The PDK used here is ASAP7 with modified .lib files: the timing, capacitance and power values were changed, while the .lef, .gds and wire RC files are unchanged. All results below are for the modified .lib, and differ from what the original PDK gives.

<file path="config.mk">
export PLATFORM = asap7
export DESIGN_NAME = conv_sobel3x3
export DESIGN_NICKNAME = d
export VERILOG_FILES = /design/src/rtl/conv_pkg.sv /design/src/rtl/conv_window3x3.sv /design/src/rtl/conv_sobel3x3.sv
export SDC_FILE = /design/constraint.sdc
export NUM_CORES = 1
export LEC_CHECK = 0
export BUFFER_PORTS_ARGS = -buffer_cell BUFx3_ASAP7_75t_R
export CAP_MARGIN = 20
export CORE_MARGIN = 2
export CORE_UTILIZATION = 28
export CORNER = WC
export DETAILED_ROUTE_END_ITERATION = 10
export PLACE_DENSITY = 0.43
export SLEW_MARGIN = 10
export SYNTH_ARGS = -nofsm -noshare
export SYNTH_HDL_FRONTEND = slang
export SYNTH_SLANG_ARGS = --single-unit
export TNS_END_PERCENT = 100
export WC_NLDM_LIB_FILES = /design/modified/asap7sc7p5t_AO_RVT_SS_nldm_211120.lib /design/modified/asap7sc7p5t_INVBUF_RVT_SS_nldm_220122.lib /design/modified/asap7sc7p5t_OA_RVT_SS_nldm_211120.lib /design/modified/asap7sc7p5t_SIMPLE_RVT_SS_nldm_211120.lib /design/modified/asap7sc7p5t_SEQ_RVT_SS_nldm_220123.lib
</file>
<file path="constraint.sdc">
# times in ps, capacitances in fF
create_clock -name pclk -period 1750 [get_ports pclk]
set_input_delay 175 -clock pclk [delete_from_list [all_inputs] [get_ports pclk]]
set_output_delay 175 -clock pclk [all_outputs]
set_load 3 [all_outputs]
</file>
<file path="src/rtl/conv_pkg.sv">
// Shared constants and pixel type for the conv_* streaming stages
// (line buffer and Sobel).
package conv_pkg;
  localparam int DW_DEF = 16;
  localparam int H_DEF  = 418;
  localparam int CW_DEF = $clog2(H_DEF);
  localparam int GW_DEF = DW_DEF + 3;
  typedef logic [DW_DEF-1:0] pix_t;
endpackage

</file>
<file path="src/rtl/conv_window3x3.sv">
// 3x3 sliding window fed by three aligned row taps.
// Holds the column counter, the border-masking valid, overflow detection and hs stage 0.
module conv_window3x3 import conv_pkg::*; #(
  parameter int DW = DW_DEF,
  parameter int H  = H_DEF,
  localparam int CW = $clog2(H)
) (
  input  logic                    pclk,
  input  logic                    rst_n,
  input  logic                    in_valid,
  input  logic                    in_hs,
  input  logic [DW-1:0]           row1_in,
  input  logic [DW-1:0]           row2_in,
  input  logic [DW-1:0]           row3_in,
  output logic [2:0][2:0][DW-1:0] win,
  output logic                    vld_p0,
  output logic [CW-1:0]           col_p0,
  output logic                    hs_p0,
  output logic                    err_ovf
);
  localparam logic [CW:0] HLIM = (CW+1)'(H);
  localparam logic [CW:0] TWO  = (CW+1)'(2);

  logic [CW:0] col;
  logic [CW:0] cidx;
  logic        acc;

  // cidx is the column of the sample presented this cycle; samples at or
  // beyond H are dropped, so col saturates at H and never wraps.
  always_comb begin
    cidx = in_hs ? '0 : col;
    acc  = in_valid && (cidx < HLIM);
  end

  // stage p0: window shift, centre column, hs delay
  always_ff @(posedge pclk or negedge rst_n) begin
    if (!rst_n) begin
      col     <= '0;
      win     <= '0;
      vld_p0  <= 1'b0;
      col_p0  <= '0;
      hs_p0   <= 1'b0;
      err_ovf <= 1'b0;
    end else begin
      hs_p0  <= in_hs;
      vld_p0 <= acc && (cidx >= TWO);
      if (in_hs)
        col <= in_valid ? (CW+1)'(1) : '0;
      else if (acc)
        col <= col + 1'b1;
      if (in_valid && !acc)
        err_ovf <= 1'b1;
      if (acc) begin
        for (int r = 0; r < 3; r++) begin
          win[r][0] <= win[r][1];
          win[r][1] <= win[r][2];
        end
        win[0][2] <= row1_in;
        win[1][2] <= row2_in;
        win[2][2] <= row3_in;
        col_p0    <= CW'(cidx - 1'b1);
      end
    end
  end
endmodule

</file>
<file path="src/rtl/conv_sobel3x3.sv">
// Streaming 3x3 Sobel magnitude |Gx|+|Gy| with scale, saturation and edge threshold.
// Fixed 3-cycle latency from window update to output; hs follows the same delay.
module conv_sobel3x3 import conv_pkg::*; #(
  parameter int DW     = DW_DEF,
  parameter int H      = H_DEF,
  parameter int SHIFT  = 2,
  parameter int THRESH = 64,
  localparam int CW = $clog2(H),
  localparam int GW = DW + 3
) (
  input  logic          pclk,
  input  logic          rst_n,
  input  logic          in_valid,
  input  logic          in_hs,
  input  logic [DW-1:0] row1_in,
  input  logic [DW-1:0] row2_in,
  input  logic [DW-1:0] row3_in,
  output logic          out_valid,
  output logic          out_hs,
  output logic [DW-1:0] mag_out,
  output logic          edge_out,
  output logic [CW-1:0] out_col,
  output logic          err_ovf
);
  logic [2:0][2:0][DW-1:0] win_p0;
  logic                    vld_p0, hs_p0;
  logic [CW-1:0]           col_p0;

  logic signed [GW-1:0]    gx_p1, gy_p1;
  logic                    vld_p1, hs_p1;
  logic [CW-1:0]           col_p1;

  logic [GW-1:0]           s_p2;
  logic                    vld_p2, hs_p2;
  logic [CW-1:0]           col_p2;

  logic [DW-1:0]           mag_nx;

  // 1-2-1 weighted sum of three pixels, widened so the difference cannot wrap
  function automatic logic signed [GW-1:0] wsum(input logic [DW-1:0] a,
                                               input logic [DW-1:0] b,
                                               input logic [DW-1:0] c);
    return $signed(GW'(a) + (GW'(b) << 1) + GW'(c));
  endfunction

  function automatic logic [GW-1:0] abs_g(input logic signed [GW-1:0] v);
    return v[GW-1] ? $unsigned(-v) : $unsigned(v);
  endfunction

  function automatic logic [DW-1:0] sat_scale(input logic [GW-1:0] s);
    logic [GW-1:0] sh;
    sh = s >> SHIFT;
    if (|sh[GW-1:DW])
      return '1;
    return sh[DW-1:0];
  endfunction

  conv_window3x3 #(.DW(DW), .H(H)) u_win (
    .pclk     (pclk),
    .rst_n    (rst_n),
    .in_valid (in_valid),
    .in_hs    (in_hs),
    .row1_in  (row1_in),
    .row2_in  (row2_in),
    .row3_in  (row3_in),
    .win      (win_p0),
    .vld_p0   (vld_p0),
    .col_p0   (col_p0),
    .hs_p0    (hs_p0),
    .err_ovf  (err_ovf)
  );

  // stage p1: gradients (Gx right minus left, Gy bottom minus top)
  always_ff @(posedge pclk or negedge rst_n) begin
    if (!rst_n) begin
      gx_p1  <= '0;
      gy_p1  <= '0;
      vld_p1 <= 1'b0;
      hs_p1  <= 1'b0;
      col_p1 <= '0;
    end else begin
      gx_p1  <= wsum(win_p0[0][2], win_p0[1][2], win_p0[2][2])
              - wsum(win_p0[0][0], win_p0[1][0], win_p0[2][0]);
      gy_p1  <= wsum(win_p0[2][0], win_p0[2][1], win_p0[2][2])
              - wsum(win_p0[0][0], win_p0[0][1], win_p0[0][2]);
      vld_p1 <= vld_p0;
      hs_p1  <= hs_p0;
      col_p1 <= col_p0;
    end
  end

  // stage p2: L1 magnitude
  always_ff @(posedge pclk or negedge rst_n) begin
    if (!rst_n) begin
      s_p2   <= '0;
      vld_p2 <= 1'b0;
      hs_p2  <= 1'b0;
      col_p2 <= '0;
    end else begin
      s_p2   <= abs_g(gx_p1) + abs_g(gy_p1);
      vld_p2 <= vld_p1;
      hs_p2  <= hs_p1;
      col_p2 <= col_p1;
    end
  end

  assign mag_nx = sat_scale(s_p2);

  // output stage: data registers hold between valid samples
  always_ff @(posedge pclk or negedge rst_n) begin
    if (!rst_n) begin
      out_valid <= 1'b0;
      out_hs    <= 1'b0;
      mag_out   <= '0;
      edge_out  <= 1'b0;
      out_col   <= '0;
    end else begin
      out_valid <= vld_p2;
      out_hs    <= hs_p2;
      if (vld_p2) begin
        mag_out  <= mag_nx;
        edge_out <= (mag_nx >= DW'(THRESH));
        out_col  <= col_p2;
      end
    end
  end
endmodule

</file>
<file path="asap7_excerpts/config.mk">
# Some lines of asap7/config.mk
# The design's config.mk overrides what is set with ?=.
export DONT_USE_CELLS          = *x1p*_ASAP7* *xp*_ASAP7*
export DONT_USE_CELLS          += SDF* ICG*
export IO_PLACER_H             ?= M4
export IO_PLACER_V             ?= M5
export PLACE_DENSITY ?= 0.60
export MIN_ROUTING_LAYER       ?= M2
export MIN_CLK_ROUTING_LAYER   ?= M4
export MAX_ROUTING_LAYER       ?= M7
</file>
<file path="asap7_excerpts/tech.lef">
# Some lines of asap7/lef/asap7_tech_1x_201209.lef
LAYER M2
  TYPE ROUTING ;
  DIRECTION HORIZONTAL ;
  WIDTH 0.018 ;
  PITCH 0.045 0.036 ;
END M2
LAYER M3
  TYPE ROUTING ;
  DIRECTION VERTICAL ;
  PITCH 0.036 ;
  WIDTH 0.018 ;
END M3
LAYER M4
  TYPE ROUTING ;
  DIRECTION HORIZONTAL ;
  PITCH 0.048 ;
  WIDTH 0.024 ;
END M4
LAYER M5
  TYPE ROUTING ;
  DIRECTION VERTICAL ;
  PITCH 0.048 ;
  WIDTH 0.024 ;
END M5
LAYER M6
  TYPE ROUTING ;
  DIRECTION HORIZONTAL ;
  PITCH 0.064 ;
  WIDTH 0.032 ;
END M6
LAYER M7
  TYPE ROUTING ;
  DIRECTION VERTICAL ;
  PITCH 0.064 ;
  WIDTH 0.032 ;
  TYPE ROUTING ;
  DIRECTION VERTICAL ;
END M7
# Some lines of asap7/lef/asap7sc7p5t_28_R_1x_220121a.lef
SITE asap7sc7p5t
  CLASS CORE ;
  SIZE 0.054 BY 0.270 ;
END asap7sc7p5t
</file>
<file path="asap7_excerpts/setRC.tcl">
# Some lines of asap7/setRC.tcl
# Resistance in kohm and capacitance in fF, per um of wire. Final timing uses extracted values instead.
set_layer_rc -layer M2 -resistance 4.62311E-02 -capacitance 1.84542E-01
set_layer_rc -layer M3 -resistance 3.63251E-02 -capacitance 1.53955E-01
set_layer_rc -layer M4 -resistance 2.03083E-02 -capacitance 1.89434E-01
set_layer_rc -layer M5 -resistance 1.93005E-02 -capacitance 1.71593E-01
set_layer_rc -layer M6 -resistance 1.18619E-02 -capacitance 1.76146E-01
set_layer_rc -layer M7 -resistance 1.25311E-02 -capacitance 1.47030E-01
set_wire_rc -signal -resistance 3.23151E-02 -capacitance 1.73323E-01
set_wire_rc -clock -resistance 5.13971E-02 -capacitance 1.44549E-01
</file>
<file path="asap7_excerpts/modified/cells.lib">
/* Modified .lib (not the original ASAP7 values) */
/* An excerpt, not the whole library; the values are the modified ones that the flow read. Cells:
   for some kinds of gate, the type with the most total area after synthesis of the first run. It
   also covers part of the worst setup path after layout of the first run. Some of that path's arcs
   have their delay table, with only the index points near the path's slews and loads. Of an arc's
   conditions, only those that set its delay on the path are kept. The other tables are samples, cut
   to their first index points. All files have the units and conditions of the first. Everything
   else is left out. */
/* /design/modified/asap7sc7p5t_AO_RVT_SS_nldm_211120.lib (modified) */
library (asap7sc7p5t_AO_RVT_SS_nldm_211120) {
  delay_model : table_lookup;
  capacitive_load_unit (1,ff);
  leakage_power_unit : "1pW";
  time_unit : "1ps";
  voltage_unit : "1V";
  nom_voltage : 0.63;
  lu_table_template (delay_template_7x7_x1) {
    variable_1 : input_net_transition;
    variable_2 : total_output_net_capacitance;
  }
  cell (AO21x1_ASAP7_75t_R) {
    area : 0.08748;
    leakage_power () {
      value : 2233.8;
    }
    pin (Y) {
      direction : output;
      function : "(A1 * A2) + (B)";
      timing () {
        related_pin : "A1";
        timing_sense : positive_unate;
        timing_type : combinational;
        cell_rise (delay_template_7x7_x1) {
          index_1 ("80, 160");
          index_2 ("1.44, 2.88, 5.76");
          values ( \
            "38.1433, 46.584, 62.7937", \
            "46.1653, 54.7256, 70.9196" \
          );
        }
      }
    }
    pin (A1) {
      direction : input;
      capacitance : 0.452765;
    }
    pin (A2) {
      direction : input;
      capacitance : 0.464862;
    }
    pin (B) {
      direction : input;
      capacitance : 0.465644;
    }
  }
}
/* /design/modified/asap7sc7p5t_INVBUF_RVT_SS_nldm_220122.lib (modified) */
library (asap7sc7p5t_INVBUF_RVT_SS_nldm_211120) {
  lu_table_template (delay_template_7x7_x1) {
    variable_1 : input_net_transition;
    variable_2 : total_output_net_capacitance;
  }
  power_lut_template (power_template_7x7_x1) {
    variable_1 : input_transition_time;
    variable_2 : total_output_net_capacitance;
  }
  cell (BUFx2_ASAP7_75t_R) {
    area : 0.0729;
    leakage_power () {
      value : 2470.53;
    }
    pin (Y) {
      direction : output;
      function : "A";
      timing () {
        related_pin : "A";
        timing_sense : positive_unate;
        timing_type : combinational;
        cell_rise (delay_template_7x7_x1) {
          index_1 ("5, 10, 20");
          index_2 ("1.44, 2.88, 5.76");
          values ( \
            "19.7698, 24.0609, 31.886", \
            "21.3064, 25.6167, 33.3613", \
            "24.2166, 28.488, 36.3203" \
          );
        }
      }
    }
    pin (A) {
      direction : input;
      capacitance : 0.390005;
    }
  }
  cell (INVx1_ASAP7_75t_R) {
    area : 0.04374;
    leakage_power () {
      value : 615.227;
    }
    pin (Y) {
      direction : output;
      function : "!A";
      timing () {
        related_pin : "A";
        timing_sense : negative_unate;
        timing_type : combinational;
        cell_rise (delay_template_7x7_x1) {
          index_1 ("40, 80, 160");
          index_2 ("0.72, 1.44, 2.88");
          values ( \
            "14.3191, 19.0466, 26.2031", \
            "18.9782, 25.5611, 35.446", \
            "24.8572, 33.9813, 47.7934" \
          );
        }
      }
      internal_power () {
        related_pin : "A";
        rise_power (power_template_7x7_x1) {
          index_1 ("5, 10");
          index_2 ("0.72, 1.44");
          values ( \
            "0.0920433, 0.0934642", \
            "0.0894121, 0.0914374" \
          );
        }
      }
    }
    pin (A) {
      direction : input;
      capacitance : 0.393561;
    }
  }
}
/* /design/modified/asap7sc7p5t_OA_RVT_SS_nldm_211120.lib (modified) */
library (asap7sc7p5t_OA_RVT_SS_nldm_211120) {
  lu_table_template (delay_template_7x7_x1) {
    variable_1 : input_net_transition;
    variable_2 : total_output_net_capacitance;
  }
  cell (OA21x2_ASAP7_75t_R) {
    area : 0.10206;
    leakage_power () {
      value : 3069.69;
    }
    pin (Y) {
      direction : output;
      function : "(A1 * B) + (A2 * B)";
    }
    pin (A1) {
      direction : input;
      capacitance : 0.487355;
    }
    pin (A2) {
      direction : input;
      capacitance : 0.515778;
    }
    pin (B) {
      direction : input;
      capacitance : 0.505028;
    }
  }
  cell (OA221x2_ASAP7_75t_R) {
    area : 0.23328;
    pin (Y) {
      direction : output;
      function : "(A1 * B1 * C) + (A1 * B2 * C) + (A2 * B1 * C) + (A2 * B2 * C)";
      timing () {
        related_pin : "B2";
        timing_sense : positive_unate;
        timing_type : combinational;
        when : "(A1 * !A2 * !B1 * C)";
        cell_fall (delay_template_7x7_x1) {
          index_1 ("20, 40, 80");
          index_2 ("1.44, 2.88");
          values ( \
            "57.2308, 63.8271", \
            "63.896, 70.4889", \
            "77.2922, 83.9309" \
          );
        }
      }
    }
    pin (A1) {
      direction : input;
      capacitance : 0.763226;
    }
    pin (A2) {
      direction : input;
      capacitance : 0.819563;
    }
    pin (B1) {
      direction : input;
      capacitance : 0.745835;
    }
    pin (B2) {
      direction : input;
      capacitance : 0.804802;
    }
    pin (C) {
      direction : input;
      capacitance : 0.797403;
    }
  }
}
/* /design/modified/asap7sc7p5t_SIMPLE_RVT_SS_nldm_211120.lib (modified) */
library (asap7sc7p5t_SIMPLE_RVT_SS_nldm_211120) {
  lu_table_template (delay_template_7x7_x1) {
    variable_1 : input_net_transition;
    variable_2 : total_output_net_capacitance;
  }
  power_lut_template (power_template_7x7_x1) {
    variable_1 : input_transition_time;
    variable_2 : total_output_net_capacitance;
  }
  cell (AND3x1_ASAP7_75t_R) {
    area : 0.08748;
    leakage_power () {
      value : 1929.98;
    }
    pin (Y) {
      direction : output;
      function : "(A * B * C)";
      timing () {
        related_pin : "A";
        timing_sense : positive_unate;
        timing_type : combinational;
        cell_rise (delay_template_7x7_x1) {
          index_1 ("5, 10");
          index_2 ("0.72, 1.44, 2.88");
          values ( \
            "22.0068, 26.0102, 32.9555", \
            "22.8375, 26.8173, 33.7824" \
          );
        }
      }
    }
    pin (A) {
      direction : input;
      capacitance : 0.466368;
    }
    pin (B) {
      direction : input;
      capacitance : 0.434463;
    }
    pin (C) {
      direction : input;
      capacitance : 0.433792;
    }
  }
  cell (FAx1_ASAP7_75t_R) {
    area : 0.20412;
    leakage_power () {
      value : 3333.92;
    }
    pin (CON) {
      direction : output;
      function : "(!A * !B) + (!A * !CI) + (!B * !CI)";
      internal_power () {
        related_pin : "CI";
        when : "(!A * B)";
        rise_power (power_template_7x7_x1) {
          index_1 ("5, 10, 20");
          index_2 ("0.72, 1.44, 2.88");
          values ( \
            "0.239485, 0.240338, 0.241461", \
            "0.238025, 0.239498, 0.240901", \
            "0.234317, 0.236152, 0.238387" \
          );
        }
      }
    }
    pin (SN) {
      direction : output;
      function : "(A * B * !CI) + (A * !B * CI) + (!A * B * CI) + (!A * !B * !CI)";
      timing () {
        related_pin : "CON";
        timing_sense : negative_unate;
        timing_type : combinational_fall;
        when : "(A * B * !CI)";
        cell_fall (delay_template_7x7_x1) {
          index_1 ("40, 80, 160, 320");
          index_2 ("0.72, 1.44");
          values ( \
            "29.0661, 36.4901", \
            "38.7632, 49.0224", \
            "51.2953, 65.6942", \
            "68.2566, 88.051" \
          );
        }
      }
    }
    pin (A) {
      direction : input;
      capacitance : 1.41239;
    }
    pin (B) {
      direction : input;
      capacitance : 1.54541;
    }
    pin (CI) {
      direction : input;
      capacitance : 1.17272;
    }
  }
  cell (NAND2x1_ASAP7_75t_R) {
    area : 0.08748;
    leakage_power () {
      value : 1764.43;
    }
    pin (Y) {
      direction : output;
      function : "(!A) + (!B)";
      timing () {
        related_pin : "A";
        timing_sense : negative_unate;
        timing_type : combinational;
        cell_rise (delay_template_7x7_x1) {
          index_1 ("5, 10");
          index_2 ("0.72, 1.44");
          values ( \
            "18.5683, 24.4561", \
            "20.6079, 26.5462" \
          );
        }
      }
    }
    pin (A) {
      direction : input;
      capacitance : 0.665927;
    }
    pin (B) {
      direction : input;
      capacitance : 0.6656;
    }
  }
  cell (NOR2x1_ASAP7_75t_R) {
    area : 0.08748;
    leakage_power () {
      value : 1677.14;
    }
    pin (Y) {
      direction : output;
      function : "(!A * !B)";
      timing () {
        related_pin : "A";
        timing_sense : negative_unate;
        timing_type : combinational;
        cell_rise (delay_template_7x7_x1) {
          index_1 ("5, 10, 20");
          index_2 ("0.72, 1.44, 2.88");
          values ( \
            "17.152, 22.8716, 34.186", \
            "19.1595, 24.9215, 36.2824", \
            "22.6347, 28.4398, 39.8698" \
          );
        }
      }
    }
    pin (A) {
      direction : input;
      capacitance : 0.620535;
    }
    pin (B) {
      direction : input;
      capacitance : 0.630732;
    }
  }
  cell (OR2x2_ASAP7_75t_R) {
    area : 0.08748;
    leakage_power () {
      value : 1818.61;
    }
    pin (Y) {
      direction : output;
      function : "(A) + (B)";
      timing () {
        related_pin : "A";
        timing_sense : positive_unate;
        timing_type : combinational;
        cell_rise (delay_template_7x7_x1) {
          index_1 ("5, 10");
          index_2 ("1.44, 2.88, 5.76");
          values ( \
            "28.8901, 34.7666, 45.4026", \
            "30.9756, 36.8466, 47.516" \
          );
        }
      }
    }
    pin (A) {
      direction : input;
      capacitance : 0.41627;
    }
    pin (B) {
      direction : input;
      capacitance : 0.428402;
    }
  }
  cell (TIEHIx1_ASAP7_75t_R) {
    area : 0.04374;
    leakage_power () {
      value : 1.97491;
    }
    pin (H) {
      direction : output;
      function : "1";
    }
  }
  cell (XNOR2x2_ASAP7_75t_R) {
    area : 0.16038;
    leakage_power () {
      value : 2919.16;
    }
    pin (Y) {
      direction : output;
      function : "(A * B) + (!A * !B)";
      timing () {
        related_pin : "B";
        timing_sense : positive_unate;
        timing_type : combinational;
        when : "A";
        cell_rise (delay_template_7x7_x1) {
          index_1 ("10, 20");
          index_2 ("1.44, 2.88");
          values ( \
            "25.9669, 30.5474", \
            "28.4694, 33.0392" \
          );
        }
      }
    }
    pin (A) {
      direction : input;
      capacitance : 0.893169;
    }
    pin (B) {
      direction : input;
      capacitance : 0.850203;
    }
  }
}
/* /design/modified/asap7sc7p5t_SEQ_RVT_SS_nldm_220123.lib (modified) */
library (asap7sc7p5t_SEQ_RVT_SS_nldm_220123) {
  lu_table_template (delay_template_7x7) {
    variable_1 : input_net_transition;
    variable_2 : total_output_net_capacitance;
  }
  power_lut_template (passive_power_template_7x1) {
    variable_1 : input_transition_time;
  }
  cell (DFFASRHQNx1_ASAP7_75t_R) {
    area : 0.37908;
    leakage_power () {
      value : 5766.32;
    }
    pin (QN) {
      direction : output;
      function : "IQN";
      timing () {
        related_pin : "CLK";
        timing_sense : non_unate;
        timing_type : rising_edge;
        cell_fall (delay_template_7x7) {
          index_1 ("5, 10, 20, 40");
          index_2 ("1.44, 2.88, 5.76");
          values ( \
            "87.9044, 101.816, 121.955", \
            "89.7206, 103.635, 123.76", \
            "93.3251, 107.244, 127.378", \
            "100.091, 114.02, 134.14" \
          );
        }
      }
    }
    pin (CLK) {
      direction : input;
      capacitance : 0.321147;
      internal_power () {
        when : "(!D * !RESETN * !SETN * !QN)";
        rise_power (passive_power_template_7x1) {
          index_1 ("5, 10, 20");
          values ( \
            "0.203777, 0.202268, 0.199878" \
          );
        }
      }
    }
    pin (D) {
      direction : input;
      capacitance : 0.39058;
    }
    pin (RESETN) {
      direction : input;
      capacitance : 0.520979;
    }
    pin (SETN) {
      direction : input;
      capacitance : 0.759543;
    }
    ff (IQN,IQNN) {
      clear : "!SETN";
      clocked_on : "CLK";
      next_state : "!D";
      preset : "!RESETN";
    }
  }
}
</file>
(results with the modified .lib)
# The excerpt's cells in the synthesized netlist of the first run
# synth_cells_by_type
lib_cell	n	total_area_um2
DFFASRHQNx1	270	102.352
FAx1	128	26.127
INVx1	255	11.154
XNOR2x2	68	10.906
OA21x2	93	9.492
AO21x1	104	9.098
AND3x1	92	8.048
NAND2x1	70	6.124
BUFx2	72	5.249
NOR2x1	50	4.374
OR2x2	32	2.799
OA221x2	6	1.400
TIEHIx1	1	0.044
other types (33)	354	45.475
total	1595	242.640

# Slew, load and delay along the final worst setup path of the first run
# Loads are pin plus wire capacitance. Wire resistance can move a delay away from a plain table lookup.
# layout_path_start
kind	flip-flop to flip-flop
launch_clock_arrival_ps	98.2
# layout_path_arcs
lib_cell	pins	edge_in_out	wire_delay_in_ps	in_slew_ps	load_cap_fF	arc_delay_ps	t_out_ps
DFFASRHQNx1	CLK->QN	rise->fall	0.0	13.8	4.20	114.0	212.2
FAx1	CI->CON	fall->rise	0.2	73.9	1.28	67.4	279.8
FAx1	CON->SN	rise->fall	0.0	94.0	0.45	36.9	316.7
INVx1	A->Y	fall->rise	0.0	52.4	1.33	20.2	336.9
FAx1	CI->SN	rise->fall	0.1	23.8	1.66	108.9	445.9
FAx1	B->CON	fall->rise	0.1	102.2	3.64	119.1	565.1
FAx1	CON->SN	rise->fall	0.0	172.4	1.35	65.5	630.6
INVx1	A->Y	fall->rise	0.1	88.2	1.71	28.3	659.0
FAx1	CI->CON	rise->fall	0.1	34.5	1.94	49.3	708.4
MAJx2	B->Y	fall->fall	0.1	67.5	1.97	76.3	784.9
OA221x2	B2->Y	fall->fall	0.3	33.5	1.90	63.7	848.9
AO211x2	B->Y	fall->fall	0.3	30.9	1.88	37.2	886.4
OA211x2	B->Y	fall->fall	0.3	16.7	0.48	57.1	943.8
AO221x1	C->Y	fall->fall	0.0	21.2	0.91	42.7	986.6
OAI22x1	B1->Y	fall->rise	0.1	17.9	1.30	26.8	1013.4
AO21x1	A1->Y	rise->rise	0.1	84.9	1.58	39.4	1052.9
OA21x2	A2->Y	rise->rise	0.1	26.4	0.89	37.3	1090.3
XNOR2x2	B->Y	rise->rise	0.1	16.4	0.45	24.4	1114.8
# layout_capture
arrival_time_ps	1114.9
t_required_ps	1813.0
path_slack_ps	698.1

(results with the modified .lib)
==> impl_metrics.csv, run 1 <==
group,metric,value,unit
run_status,outcome,"complete, no violations",
detailed_routing,ant_nets,0,
detailed_routing,route.detailed.drc,0,
pwr,power.leakage,2880,nW
cts,cts_buffer_depth,3,
yosys,postSynth.asyncResetShare,1.00,
detailed_routing,drt-total-wl,4790,um
floorplan,dieHeight,33.4,um
floorplan,rows,108,
worst_setup_path,cp.buffers_inverters,2,
worst_setup_path,cp.required,1813,ps
pwr,power-per-cell-area,4290,nW/um^2
yosys,yosysSeqAreaShare,0.422,
cts,numCtsBuffers,21,
worst_setup_path,slowest_stage,"FAx1",
yosys,synth_area_leaders,"DFFASRHQNx1 42%, FAx1 11%, INVx1 4.6%",
worst_setup_path,crit_fanout,4,
sta,fmax,951,MHz
sta,fin_crit_sh,0.601,
yosys,synth.avg_cell_area,0.152,sq um
finish,antenna_cells,0,
cts,cts.sinks,270,
detailed_routing,wl_m4,263,um
yosys,synth_top_area_frac,0.422,
placed_design,globalplace.congestion,0.547,
sta,rsz0062_at_grt,"no",
yosys,syn_area,243,sq um
yosys,synth.yosys.warnings,1,
yosys,synth_cell_type_count,46,
worst_setup_path,cp.arrival,1115,ps
cts,clk_pin_slew_worst_paths,14,ps
yosys,yosysTopAreaCell,"DFFASRHQNx1",
finish,fillers,4035,
sta,fin_skew,9.74,ps
detailed_routing,drt_iter0_drc,408,
detailed_routing,dr_wl_m3,2280,um
floorplan,initial_core_util,0.283,
worst_setup_path,cp_common_cell,"FAx1",
worst_setup_path,crit_chain,"FAx1 -> INVx1 -> FAx1 -> FAx1 -> INVx1 -> FAx1 -> MAJx2 -> OA221x2 -> AO211x2 -> OA211x2 -> AO221x1 -> OAI22x1 -> AO21x1 -> OA21x2 -> XNOR2x2",
yosys,synthTopCellsByCount,"270 x DFFASRHQNx1, 255 x INVx1, 128 x FAx1, 104 x AO21x1, 93 x OA21x2",
cts,cts_resized,0,
flow_run,cap_violations,0,
pwr,vdd_drop_max,1.86,mV
floorplan,coreArea,857,sq um
worst_setup_path,crit_type,"flop to flop",
detailed_routing,routedWlPerCell,2.18,um
cts,htree_num_levels,1,
sta,hold_viol_final,0,
global_route,grt_max_degree,106,
worst_setup_path,critPathTopFamily,"adder cells",
worst_setup_path,slowest_delay,185,ps
global_route,grt_pass1_vias,13500,
yosys,synth_seq_cells,270,
hold_path,hp-class,"flop to flop",
floorplan,io-pin-count,81,
placed_design,port-buffer-count,80,
cts,cts_tree,"built",
detailed_routing,viasPerCell,6.55,
detailed_routing,firstDrtPassIters,3,
floorplan,die_w,33.4,um
cts,cts_hold_repair.buffers,0,
sta,tightest_slew,258,ps
detailed_routing,via_count,14366,
global_route,grt_use_total,0.0518,
sta,fin_setup_tns,0,ps
sta,max_slew_margin,0.194,
detailed_routing,wl_m2,2130,um
cts,cts_setup_buffers,0,
sta,setup_viol,0,
worst_setup_path,cp-start-kind,"flop",
global_route,grt.overflow.total,0,
cts,cts-root-buf,"BUFx8",
placed_design,postPlaceCellArea,266,sq um
finish,nNetsFinal,2087,
sta,drv_slew,0,
placed_design,dp_hpwl,3530,um
yosys,synthCells,1595,
worst_setup_path,endpoint_kind,"flop",
yosys,synth_ff_type,"DFFASRHQNx1",
global_route,grt_pass1_wl,7600,um
finish,final_area,275,sq um
cts,clk_latency,99,ps
finish,drive_gt1_frac,0.270,
sta,fin_crit,1052,ps
yosys,synth.most_common_cell,"DFFASRHQNx1",
floorplan,fp.dieArea,1120,sq um
finish,syn_to_final_growth,13.4,%
==> stage by stage <==
| stage | setup slack, ps | total power, mW | hold slack [ps] | utilization | std cells |
|---|---|---|---|---|---|
| 2_1_floorplan | 775 | 0.965 | 58.9 | - | 1864 |
| 3_3_place_gp | 700 | 1.05 | 59.3 | 0.310 | 2149 |
| 3_5_place_dp | 697 | 1.06 | 59.4 | 0.310 | 2151 |
| 4_1_cts | 689 | 1.19 | 55.7 | 0.321 | 2189 |
| 5_1_grt | 644 | 1.23 | 59.0 | 0.321 | 2193 |
| 6_report | 698 | 1.18 | 56.0 | 0.321 | 2193 |
==> sequential cells by signal, indices dropped and copies added (netlist names), 9 cells and up <==
| name | count |
|---|---|
| u_win.col | 10 |
| u_win.win | 144 |
| mag_out | 16 |
| u_win.col_p0 | 9 |
| gx_p1 | 18 |
| col_p2 | 9 |
| col_p1 | 9 |
| gy_p1 | 19 |
| s_p2 | 17 |
| out_col | 9 |
==> worst paths after layout <==
path                       slack [ps]                          to  cells after the start                  startpoint
max                               698         gx_p1[17]$_DFF_PN0_                     15  u_win.win[130]$_DFFE_PN0P_
min                                56         col_p2[1]$_DFF_PN0_                      1         col_p1[1]$_DFF_PN0_
max reg2reg                       698         gx_p1[17]$_DFF_PN0_                     15  u_win.win[130]$_DFFE_PN0P_
min reg2reg                        56         col_p2[1]$_DFF_PN0_                      1         col_p1[1]$_DFF_PN0_
max in group asynchronous        1497  u_win.win[102]$_DFFE_PN0P_                      2                       rst_n
min in group asynchronous          86     mag_out[13]$_DFFE_PN0P_                      1                       rst_n
==> final cells by class <==
| type | count | area (sq um) | share of cell area |
|---|---|---|---|
| Clock buffer | 30 | 8.06 | 0.0293 |
| Clock inverter | 8 | 1.12 | 0.00408 |
| Inverter | 255 | 11.2 | 0.0406 |
| Multi-Input combinational cell | 988 | 123 | 0.447 |
| Sequential cell | 270 | 102 | 0.372 |
| Tap cell | 271 | 7.90 | 0.0287 |
| Tie cell | 270 | 11.8 | 0.0429 |
| Timing Repair Buffer | 101 | 9.72 | 0.0354 |
==> placed cells by master (no fill, tap or decap), drive strengths merged, types with 3 or more instances in the layout <==
| cell type | count |
|---|---|
| OR3 | 25 |
| NAND2 | 71 |
| OA211 | 13 |
| OA21 | 93 |
| AND4 | 19 |
| NAND3 | 6 |
| AND3 | 92 |
| OR2 | 32 |
| MAJ | 33 |
| AO32 | 5 |
| INV | 261 |
| OAI21 | 12 |
| XNOR2 | 68 |
| AOI21 | 58 |
| AO22 | 3 |
| TIEHI | 270 |
| OA31 | 5 |
| OR4 | 7 |
| FA | 128 |
| OAI22 | 4 |
| OA221 | 6 |
| OA22 | 5 |
| NOR2 | 51 |
| BUF | 131 |
| AOI22 | 3 |
| XOR2 | 57 |
| AND5 | 15 |
| DFFASRHQN | 270 |
| AO31 | 12 |
| AO21 | 104 |
| AOI211 | 5 |
| AND2 | 45 |
==> per-layer routing <==
layer  up-vias  track usage  share of wire
M5           2      0.00836          0.022
M1        5246            -              -
M4          68       0.0116          0.055
M6           0            0              0
M2        8588        0.131           0.45
M7           -            0              0
M3         462        0.102           0.48
==> cells by family after synthesis <==
kind of cell               synth area share
DFF                                   0.422
buffers and inverters                0.0714
xor gates and xnor gates             0.0826
AOI/OAI and AO/OA                     0.160
other                              0.000180
and+or+nand+nor                       0.138
adders and majority gates             0.126
==> where the power goes <==
part	switching, mW	internal (mW)	total [mW]
registers	0.0293	0.186	0.216
logic	0.308	0.524	0.833
clock network	0.0462	0.0847	0.131
No activity file was read; power rests on OpenSTA's default activity.
==> run 2, diff against run 1 <==
- clock period: 1750 -> 980 ps (I/O delays scaled with it)
(results with the modified .lib)
==> impl_metrics.csv, run 2 (synthesis gave the netlist of run 1 again) <==
group,metric,value,unit
worst_setup_path,cp-start-kind,"flop",
global_route,grt.overflow.total,0,
global_route,m3_usage,0.101,
finish,register_area,102,sq um
pwr,power.leakage,3030,nW
global_route,grt_pass1_wl,7600,um
sta,fmax,1030,MHz
sta,hold_viol_final,0,
worst_setup_path,endpoint_kind,"flop",
global_route,m4_usage,0.0118,
floorplan,dieHeight,33.4,um
finish,nNetsFinal,2128,
cts,cts_buffer_depth,3,
placed_design,dp_hpwl,3530,um
worst_setup_path,slowest_stage,"FAx1",
sta,fin_crit_sh,0.991,
finish,antenna_cells,0,
run_status,outcome,"complete, no violations",
detailed_routing,routedWlPerCell,2.15,um
global_route,grt_max_degree,108,
finish,top_register,"u_win.win",
sta,setup_viol,0,
worst_setup_path,cp.arrival,1031,ps
cts,htree_num_levels,1,
global_route,m2_usage,0.132,
sta,rsz0062_at_grt,"yes",
cts,clk_latency,97,ps
worst_setup_path,cp.required,1040,ps
detailed_routing,viasPerCell,6.53,
finish,multi_input_area,123,sq um
finish,fillers,4065,
worst_setup_path,crit_type,"flop to flop",
cts,cts_hold_repair.buffers,0,
global_route,grt_use_total,0.0518,
worst_setup_path,crit_chain,"FAx1 -> INVx1 -> FAx1 -> BUFx6f -> FAx1 -> INVx1 -> FAx1 -> MAJx2 -> OA221x2 -> AO211x2 -> OA211x2 -> AO221x1 -> OAI22x1 -> AO21x1 -> OA21x2 -> XNOR2x2",
worst_setup_path,cp_common_cell,"FAx1",
finish,syn_to_final_growth,15.8,%
sta,fin_skew,8.94,ps
worst_setup_path,slowest_delay,107,ps
cts,numCtsBuffers,21,
worst_setup_path,startpoint,"u_win.win[81]$_DFFE_PN0P_",
sta,max_slew_margin,0.175,
finish,top_regs,"u_win.win x144, gy_p1 x19, gx_p1 x18",
hold_path,hp-class,"input pin to async pin",
worst_setup_path,r2r_start,"u_win.win[81]$_DFFE_PN0P_",
global_route,grt.busiest_layer,"M2",
sta,tightest_slew,264,ps
cts,clk_pin_slew_worst_paths,15,ps
detailed_routing,firstDrtPassIters,6,
detailed_routing,route.detailed.drc,0,
pwr,power-per-cell-area,7770,nW/um^2
placed_design,postPlaceCellArea,271,sq um
global_route,grt_pass1_vias,13584,
cts,cts.sinks,270,
finish,drive_gt1_frac,0.284,
floorplan,io-pin-count,81,
cts,cts-root-buf,"BUFx8",
detailed_routing,drt-total-wl,4800,um
placed_design,globalplace.congestion,0.548,
floorplan,coreArea,857,sq um
flow_run,cap_violations,0,
floorplan,initial_core_util,0.283,
detailed_routing,via_count,14559,
placed_design,port-buffer-count,80,
floorplan,die_w,33.4,um
cts,cts_tree,"built",
finish,mostFrequentLayoutCells,"270 x DFFASRHQNx1, 270 x TIEHIx1, 254 x INVx1",
floorplan,rows,108,
pwr,vdd_drop_max,2.35,mV
sta,fin_crit,972,ps
finish,largest_reg_flops,144,
sta,drv_slew,0,
finish,final_area,281,sq um
sta,holdWs,7.59,ps
worst_setup_path,crit_fanout,3,
worst_setup_path,worst-r2r-cell-count,16,
floorplan,fp.dieArea,1120,sq um
detailed_routing,drt_iter0_drc,369,
detailed_routing,ant_nets,0,
## run 2: changes by cell type in the layout (fill, tap and decap cells not counted), moves of 3 or more
cell     before  now
INVx5         0    4
BUFx6f       15   59
BUFx8         8    5
BUFx12f       3    0
BUFx2         6    2
## run 2: stage by stage
stage                     utilization  power [mW]  setup TNS, ps  setup slack (ps)  cells
after global placement          0.316        1.96          -23.2             -20.7   2188
after global routing            0.328        2.29          -65.8             -29.1   2231
after detailed placement        0.316        1.97          -58.3             -37.8   2188
after floorplan                     -        1.72              0              4.58   1864
after CTS                       0.327        2.20          -8.96             -4.79   2225
final                           0.328        2.18              0              8.35   2231
## run 2: final cells by class
cell class	instances	share of cell area
multi-input cells	988	0.437
flip-flops and latches	270	0.364
repair buffers	142	0.0575
tie cells	270	0.0420
inverters	255	0.0397
well taps	271	0.0281
clock buffers	25	0.0252
clock inverters	10	0.00576
## run 2: routing by layer
metal | wire (um) | share of wire
M7 | 0 | 0
M6 | 0 | 0
M5 | 86 | 0.018
M4 | 280 | 0.058
M3 | 2300 | 0.48
M2 | 2140 | 0.44
## run 2: final timing paths
kind,to,slack (ps)
worst max-delay path,gx_p1[17]$_DFF_PN0_,8
worst min-delay path,mag_out[13]$_DFFE_PN0P_,8
worst max register to register,gx_p1[17]$_DFF_PN0_,8
worst min register to register,col_p2[8]$_DFF_PN0_,55
max in group asynchronous,u_win.win[3]$_DFFE_PN0P_,788
min in group pclk,u_win.hs_p0$_DFF_PN0_,15
## run 2: what timing repair did
item / CTS / global route
setup buffers: 2 / 3
endpoints found under the setup margin: 4 / 6
pin swaps: 4 / 9
gates resized for setup: 0 / 1
## run 2: worst max-delay path: cells and delay by family (launching register included)
family	cells	cell delay, ps
adders and majority gates	5	426
AOI/OAI and AO/OA	7	300
DFF	1	103
buffers and inverters	3	81
xor gates and xnor gates	1	25
## run 2: report_power, final
group / leakage [nW] / total [mW] / switching (mW) / internal [mW]
clock network: 215 / 0.218 / 0.0818 / 0.136
registers: 994 / 0.385 / 0.0530 / 0.331
logic: 1820 / 1.58 / 0.562 / 1.02
